**src/rtl/const_lut_arbiter.sv**
```systemverilog
// const_lut_arbiter
// -----------------
// Shares one combinational constant lookup table between two requesters.
// Arbitration is round-robin. Each requester has a valid/ready request
// channel and a valid/ready response channel. The response is registered
// and holds under backpressure. This block is the only driver of the
// shared LUT index.
//
// Ports:
//   clk, reset              clock; synchronous active-high reset
//   req0_valid/index/ready  requester 0 request channel
//   req1_valid/index/ready  requester 1 request channel
//   rsp0_valid/data/ready   requester 0 response channel
//   rsp1_valid/data/ready   requester 1 response channel
//   lut_index               index driven to the shared LUT
//   lut_value               LUT output, combinational from lut_index
//   busy                    a response is currently held
module const_lut_arbiter #(
    parameter int IDX_W  = 3,
    parameter int DATA_W = 8
) (
    input  logic              clk,
    input  logic              reset,
    input  logic              req0_valid,
    input  logic [IDX_W-1:0]  req0_index,
    output logic              req0_ready,
    input  logic              req1_valid,
    input  logic [IDX_W-1:0]  req1_index,
    output logic              req1_ready,
    output logic              rsp0_valid,
    output logic [DATA_W-1:0] rsp0_data,
    input  logic              rsp0_ready,
    output logic              rsp1_valid,
    output logic [DATA_W-1:0] rsp1_data,
    input  logic              rsp1_ready,
    output logic [IDX_W-1:0]  lut_index,
    input  logic [DATA_W-1:0] lut_value,
    output logic              busy
);

    typedef enum logic {
        IDLE = 1'b0,
        RESP = 1'b1
    } state_t;

    state_t             state_q, state_d;
    logic               owner_q;
    logic               last_grant_q;
    logic               rsp0_valid_q;
    logic               rsp1_valid_q;
    logic [DATA_W-1:0]  rsp_data_q;
    logic [IDX_W-1:0]   idx_hold_q;

    logic               owner_valid;
    logic               owner_ready;
    logic               handshake;
    logic               can_accept;
    logic               grant_valid;
    logic               grant_id;

    // The owner's handshake frees the response register in the same cycle,
    // so a new grant can land without a bubble. The non-owner's rsp_ready
    // never participates.
    always_comb begin
        owner_valid = owner_q ? rsp1_valid_q : rsp0_valid_q;
        owner_ready = owner_q ? rsp1_ready   : rsp0_ready;
        handshake   = (state_q == RESP) && owner_valid && owner_ready;
        can_accept  = !reset && ((state_q == IDLE) || handshake);
    end

    // Round-robin: on a tie the requester not granted last time wins.
    always_comb begin
        grant_valid = 1'b0;
        grant_id    = 1'b0;
        if (can_accept) begin
            if (req0_valid && req1_valid) begin
                grant_valid = 1'b1;
                grant_id    = ~last_grant_q;
            end else if (req0_valid) begin
                grant_valid = 1'b1;
                grant_id    = 1'b0;
            end else if (req1_valid) begin
                grant_valid = 1'b1;
                grant_id    = 1'b1;
            end
        end
    end

    // Without a grant the LUT index holds its last value so the table
    // input does not toggle while idle.
    always_comb begin
        if (reset) begin
            lut_index = '0;
        end else if (grant_valid) begin
            lut_index = grant_id ? req1_index : req0_index;
        end else begin
            lut_index = idx_hold_q;
        end
    end

    always_comb begin
        state_d = state_q;
        if (grant_valid) begin
            state_d = RESP;
        end else if (handshake) begin
            state_d = IDLE;
        end
    end

    always_ff @(posedge clk) begin
        if (reset) begin
            state_q <= IDLE;
        end else begin
            state_q <= state_d;
        end
    end

    // Response datapath and arbitration pointer. A handshake with no new
    // grant only clears valid; the stale data is left in place.
    always_ff @(posedge clk) begin
        if (reset) begin
            owner_q      <= 1'b0;
            last_grant_q <= 1'b1;
            rsp0_valid_q <= 1'b0;
            rsp1_valid_q <= 1'b0;
            rsp_data_q   <= '0;
            idx_hold_q   <= '0;
        end else if (grant_valid) begin
            owner_q      <= grant_id;
            last_grant_q <= grant_id;
            rsp0_valid_q <= ~grant_id;
            rsp1_valid_q <= grant_id;
            rsp_data_q   <= lut_value;
            idx_hold_q   <= lut_index;
        end else if (handshake) begin
            rsp0_valid_q <= 1'b0;
            rsp1_valid_q <= 1'b0;
        end
    end

    assign req0_ready = grant_valid && !grant_id;
    assign req1_ready = grant_valid && grant_id;
    assign rsp0_valid = rsp0_valid_q;
    assign rsp1_valid = rsp1_valid_q;
    assign rsp0_data  = rsp_data_q;
    assign rsp1_data  = rsp_data_q;
    assign busy       = (state_q == RESP);

endmodule
```
**config.mk**
```make
export PLATFORM = asap7
export DESIGN_NAME = const_lut_arbiter
export DESIGN_NICKNAME = d
export VERILOG_FILES = /design/src/rtl/const_lut_arbiter.sv
export SDC_FILE = /design/constraint.sdc
export NUM_CORES = 1
export LEC_CHECK = 0
export BUFFER_PORTS_ARGS = -buffer_cell BUFx2_ASAP7_75t_R
export CORE_MARGIN = 2.5
export CORE_UTILIZATION = 50
export CORNER = BC
export DETAILED_ROUTE_END_ITERATION = 16
export PLACE_DENSITY = 0.89
export SYNTH_ARGS = -nofsm -noshare
export SYNTH_HDL_FRONTEND = slang
export SYNTH_SLANG_ARGS = --single-unit
```
**constraint.sdc**
```tcl
# times in ps, capacitances in fF
create_clock -name clk -period 420 [get_ports clk]
set_clock_uncertainty 20 [all_clocks]
set_input_delay 21 -clock clk [delete_from_list [all_inputs] [get_ports clk]]
set_output_delay 21 -clock clk [all_outputs]
set_load 2 [all_outputs]
```
==> impl_metrics.yaml, run 1 <==
synth:
  netlist_top_cells_count: "DFFHQNx1 (16), INVx1 (15), AO21x1 (11), OA21x2 (10), BUFx2 (9)"
  synth_top_area_cell: "DFFHQNx1"
  synth_warnings: 1
  synth.area.top_cells: "DFFHQNx1 (40%), OA21x2 (8.7%), AO21x1 (8.2%)"
  synth_fp_nets: 116
  synth_top_area_share_pct: 39.9
  synth_async_sr_flop_share_pct: 0
  synthSimpleGateAreaFrac_pct: 16.1
  syn-cell-area_um2: 11.7
  ys_ff_latch: 16
  synth-xor-area-share_pct: 0
  synth_cell_types: 20
  synth.most_common_cell: "DFFHQNx1"
  synthFlopType: "DFFHQNx1"
  synth_comb_area_leader: "compound AO/OA/AOI/OAI gates"
  synth_fa_ha_area_share_pct: 0
  synth.avg_cell_area_um2: 0.122
  synthCells: 96
  synth_compound_area_share_pct: 28.1
  seq_area_frac_synth_pct: 39.9
min_path:
  hold-path-cell-count: 3
  hp-start: "req0_valid"
  hold_end: "rsp0_valid"
  min_path_type: "input pin to flip-flop"
sta:
  fin_crit_sh_pct: 60.8
  finalMaxSlewViolations: 0
  setup_tns_ps: 0
  worst_slew_pin_slew_ps: 67.6
  fmax_mhz: 3910
  setup_violations: 0
  timing_hold_violations_final: 0
  rsz0062_at_grt: "false"
  relSlewSlack_pct: 78.9
  period_needed_ps: 255
critical_path:
  r2r-start: "owner_q"
  r2r.worst_path.cells: 6
  required_ps: 379
  cp-end-kind: "output port"
  reg2reg_setup_slack_ps: 215
  r2r-end: "idx_hold_q[1]"
  timing_worst_setup_path_type: "flip-flop to output port"
  crit_arrival_ps: 214
  path_max_fanout: 12
  crit_path_start_kind: "flip-flop"
final_layout:
  seq_area_um2: 4.67
  finish.utilization_pct: 77.7
  n_fill_cell: 112
  n_antenna_cell: 0
  final_layout_size_suffix_gt1_share_pct: 61.5
  areaGrowthSynthToFinish_pct: 44.9
  nets: 178
  multiInputGateArea_um2: 5.16
pwr:
  power_density_nw_per_um2: 9630
  leakage_nw: 9.55
  peakVddDrop_v: 0.00402
  finalPower_mw: 0.163
clock_tree:
  clockRootBuffer: "BUFx2"
  clock-sinks: 16
  clk_latency_ps: 31
  cts_htree_levels: 1
  cts_tree: "done"
  cts_buffers: 3
  path_clk_slew_ps: 19
  clock_path_buffers: 2
  post_cts_resize_count: 0
detailed_routing:
  via_per_inst: 5.66
  wl_um: 341
  drt_pre_antenna_iters: 2
  drc_errors: 0
  num_vias: 1075
  postRouteAntennaNets: 0
  first_iter_violations: 12
  wl_per_cell_um: 1.79
floorplan:
  die_w_um: 9.84
  fp.dieH_um: 9.84
  fp.coreArea_um2: 21.8
  dieArea_um2: 96.7
  rows: 17
  io_pins: 44
  start_util_pct: 53.6
global_route:
  grt_remaining_overflow: 0
  track_usage_pct: 4.18
  grt_max_degree: 14
  grt_pass1_wl_um: 516
  grt_pass1_vias: 1038
placed_design:
  portBuffers: 43
  gp_congestion: 0.475
  hpwl_um: 253
run:
  cap_violations: 0
status:
  status: "finished clean"
worst max-delay path, cell delays in order, from the launching register on:
cell and delay (ps):
DFFHQNx1 47, INVx1 14, AO211x2 25, NAND3x1 26, AO32x1 34, AO21x2 19, BUFx2 15
flip-flops by register name, summed over array words and instances (netlist names):
register / flops
busy: 1
idx_hold_q: 3
last_grant_q: 1
owner_q: 1
rsp0_data: 8
rsp0_valid: 1
rsp1_valid: 1
where the power goes:
group | internal [mW] | switching, mW
registers | 0.0686 | 0.00378
clock network | 0.00975 | 0.0171
logic | 0.0340 | 0.0301
layout by cell type, fill, tap and decap left out:
| cell | count |
|---|---|
| AO32x1 | 3 |
| INVx1 | 15 |
| INVx4 | 1 |
| NAND2x1 | 1 |
| NOR2x1 | 8 |
| OA21x2 | 10 |
| AO211x2 | 1 |
| AO21x1 | 11 |
| AND3x1 | 4 |
| AO21x2 | 7 |
| DFFHQNx1 | 16 |
| NAND3x1 | 1 |
| AND4x2 | 1 |
| AND5x2 | 1 |
| OR2x2 | 1 |
| INVx2 | 1 |
| OR3x1 | 1 |
| BUFx2 | 73 |
per-layer routing:
metal / vias to the layer above / GRT usage [%] / part of all wire [%] / wire [µm]
M7: - / 0 / 0 / 0
M6: 0 / 0 / 0 / 0
M5: 2 / 2.49 / 10 / 34
M4: 35 / 2.55 / 11 / 38
M3: 80 / 8.32 / 46 / 157
M2: 530 / 7.15 / 32 / 110
M1: 428 / - / - / -
how the worst max path moves through the flow:
stage	start	endpoint	slack, ps	depth (start not counted)
after floorplan	rsp0_valid	lut_index[0]	221	6
after global placement	rsp0_valid	lut_index[0]	207	6
after detailed placement	rsp0_valid	lut_index[1]	204	6
after CTS	rsp0_valid	lut_index[1]	167	6
after global routing	rsp0_valid	lut_index[1]	159	6
final	owner_q	lut_index[1]	165	6
cell families (layout without fill, tap and decap cells):
logic type | after synthesis | in the layout
compound gates | 32 | 32
buf+inv | 30 | 90
simple gates | 18 | 18
flops | 16 | 16
metrics by stage:
step | hold slack, ps | setup slack [ps] | instance area [µm²] | std cells
global placement | 18.2 | 207 | 14.8 | 160
detailed placement | 18.2 | 204 | 14.8 | 160
floorplan | 6.57 | 221 | 11.7 | 96
global route | 2.03 | 159 | 16.9 | 190
finish | 2.46 | 165 | 16.9 | 190
CTS | 1.66 | 167 | 16.9 | 190
area by class of cell:
class | count | area share [%]
Clock buffer | 3 | 1.29
Tap cell | 34 | 5.85
Multi-Input combinational cell | 50 | 30.5
Sequential cell | 16 | 27.5
Timing Repair Buffer | 70 | 30.1
Inverter | 17 | 4.73
repair_timing:
item	CTS	global route
hold buffers	27	0
hold endpoints to repair	16	0
setup buffers	0	0
No activity file was read; power rests on OpenSTA's default activity.
==> inputs of run 2 (changes only) <==
- CORE_UTILIZATION: 50 -> 46
- PLACE_DENSITY: 0.89 -> 0.83
- clock period: 420 -> 250 ps (I/O delays scaled with it)
==> impl_metrics.yaml, run 2 (synthesis results as in run 1) <==
placed_design:
  dpl-instance-area_um2: 14.8
  place_inst: 160
  hpwl_um: 261
  gp_congestion: 0.484
  portBuffers: 43
global_route:
  track_usage_pct: 4.53
  grt_pass1_vias: 1132
  grt_pass1_wl_um: 555
  grt_max_degree: 14
  grt_remaining_overflow: 0
floorplan:
  fp.dieH_um: 10.0
  die_w_um: 10.0
  dieArea_um2: 101
  start_util_pct: 51.3
  rows: 17
  fp.coreArea_um2: 22.8
  io_pins: 44
detailed_routing:
  drc_errors: 0
  drt_pre_antenna_iters: 2
  via_per_inst: 5.64
  num_vias: 1161
  postRouteAntennaNets: 0
  first_iter_violations: 27
  wl_per_cell_um: 1.83
  wl_um: 377
sta:
  fmax_mhz: 4100
  fin_crit_sh_pct: 97.6
  setup_tns_ps: 0
  setup_violations: 0
  timing_hold_violations_final: 0
  finalMaxSlewViolations: 0
  period_needed_ps: 244
  rsz0062_at_grt: "false"
  relSlewSlack_pct: 79.2
  worst_slew_pin_slew_ps: 66.5
clock_tree:
  cts_htree_levels: 1
  cts_buffers: 3
  clock-sinks: 16
  clock_path_buffers: 2
  clockRootBuffer: "BUFx2"
  cts_tree: "done"
  clk_latency_ps: 34
  path_clk_slew_ps: 22
final_layout:
  largest_reg_flops: 8
  final_cell_mix: "BUFx2 (86), DFFHQNx1 (16), INVx1 (15), AO21x1 (11), OA21x2 (10)"
  fin_cells: 206
  areaGrowthSynthToFinish_pct: 56.6
  final_area_um2: 18.3
  nets: 193
  n_antenna_cell: 0
  final_layout_size_suffix_gt1_share_pct: 65.7
  mostFrequentLayoutCell: "BUFx2"
pwr:
  power_density_nw_per_um2: 16500
  leakage_nw: 10.5
  finalPower_mw: 0.302
  peakVddDrop_v: 0.00640
critical_path:
  path_max_fanout: 5
  slowest_delay_ps: 49
  crit_path_start_kind: "flip-flop"
  required_ps: 218
  crit_arrival_ps: 212
  crit_buf_inv: 2
  cp-end-kind: "output port"
  crit_family: "compound AO/OA/AOI/OAI gates"
  crit_slowest_cell: "DFFHQNx1"
  crit_chain: "INVx4 -> AO211x2 -> AND5x2 -> AO32x1 -> AO21x2 -> BUFx2"
  timing_worst_setup_path_type: "flip-flop to output port"
status:
  status: "finished clean"
run:
  cap_violations: 0
min_path:
  min_path_type: "input pin to flip-flop"
[run 2: path summary, 6_finish.rpt]
check	start	to	slack [ps]	cells after the start
setup / recovery	rsp0_valid	lut_index[2]	6	6
hold / removal	req1_valid	rsp0_valid	3	4
setup reg to reg	rsp0_valid	rsp0_data[4]	42	6
hold reg to reg	rsp1_valid	rsp1_valid	34	2
[run 2: what timing repair did]
| action | 4_1_cts | 5_1_grt |
|---|---|---|
| setup buffers | 0 | 2 |
| gates resized for setup | 0 | 1 |
| hold endpoints to repair | 16 | 0 |
| endpoints found under the setup margin | 0 | 3 |
| hold buffers | 40 | 0 |
[run 2: per-layer routing]
layer	share of wire, %	global-route usage [%]	wire length (µm)	up-vias
M7	0	0	0	-
M6	0	0	0	0
M5	9.3	2.85	35	0
M4	15	3.75	56	34
M3	46	8.77	173	83
M2	29	7.05	111	586
M1	-	-	-	458
[run 2: metrics by stage]
stage	setup WS, ps	hold WS (ps)	utilization (%)
2_1_floorplan	59.8	-1.93	-
3_3_place_gp	44.4	9.70	64.7
3_5_place_dp	42.8	9.82	64.7
4_1_cts	3.83	3.07	79.0
5_1_grt	0.0350	2.76	80.3
6_report	6.00	3.09	80.3
[run 2: cell type report]
class | count | area [µm²]
well taps | 34 | 0.991
repair buffers | 85 | 6.23
clock buffers | 4 | 0.335
flip-flops and latches | 16 | 4.67
fillers | 122 | 4.49
inverters | 17 | 0.802
multi-input cells | 50 | 5.29
[run 2: report_power, final]
group	switching, mW	internal (mW)
combinational	0.0544	0.0664
sequential	0.00627	0.115
clock	0.0344	0.0259
[run 2: tightest hold or removal path: cells and delay by family]
kind / cells / cell delay, ps
AO/OA/AOI/OAI: 1 / 14
buffers and inverters: 1 / 12
AND/OR/NAND/NOR: 2 / 30
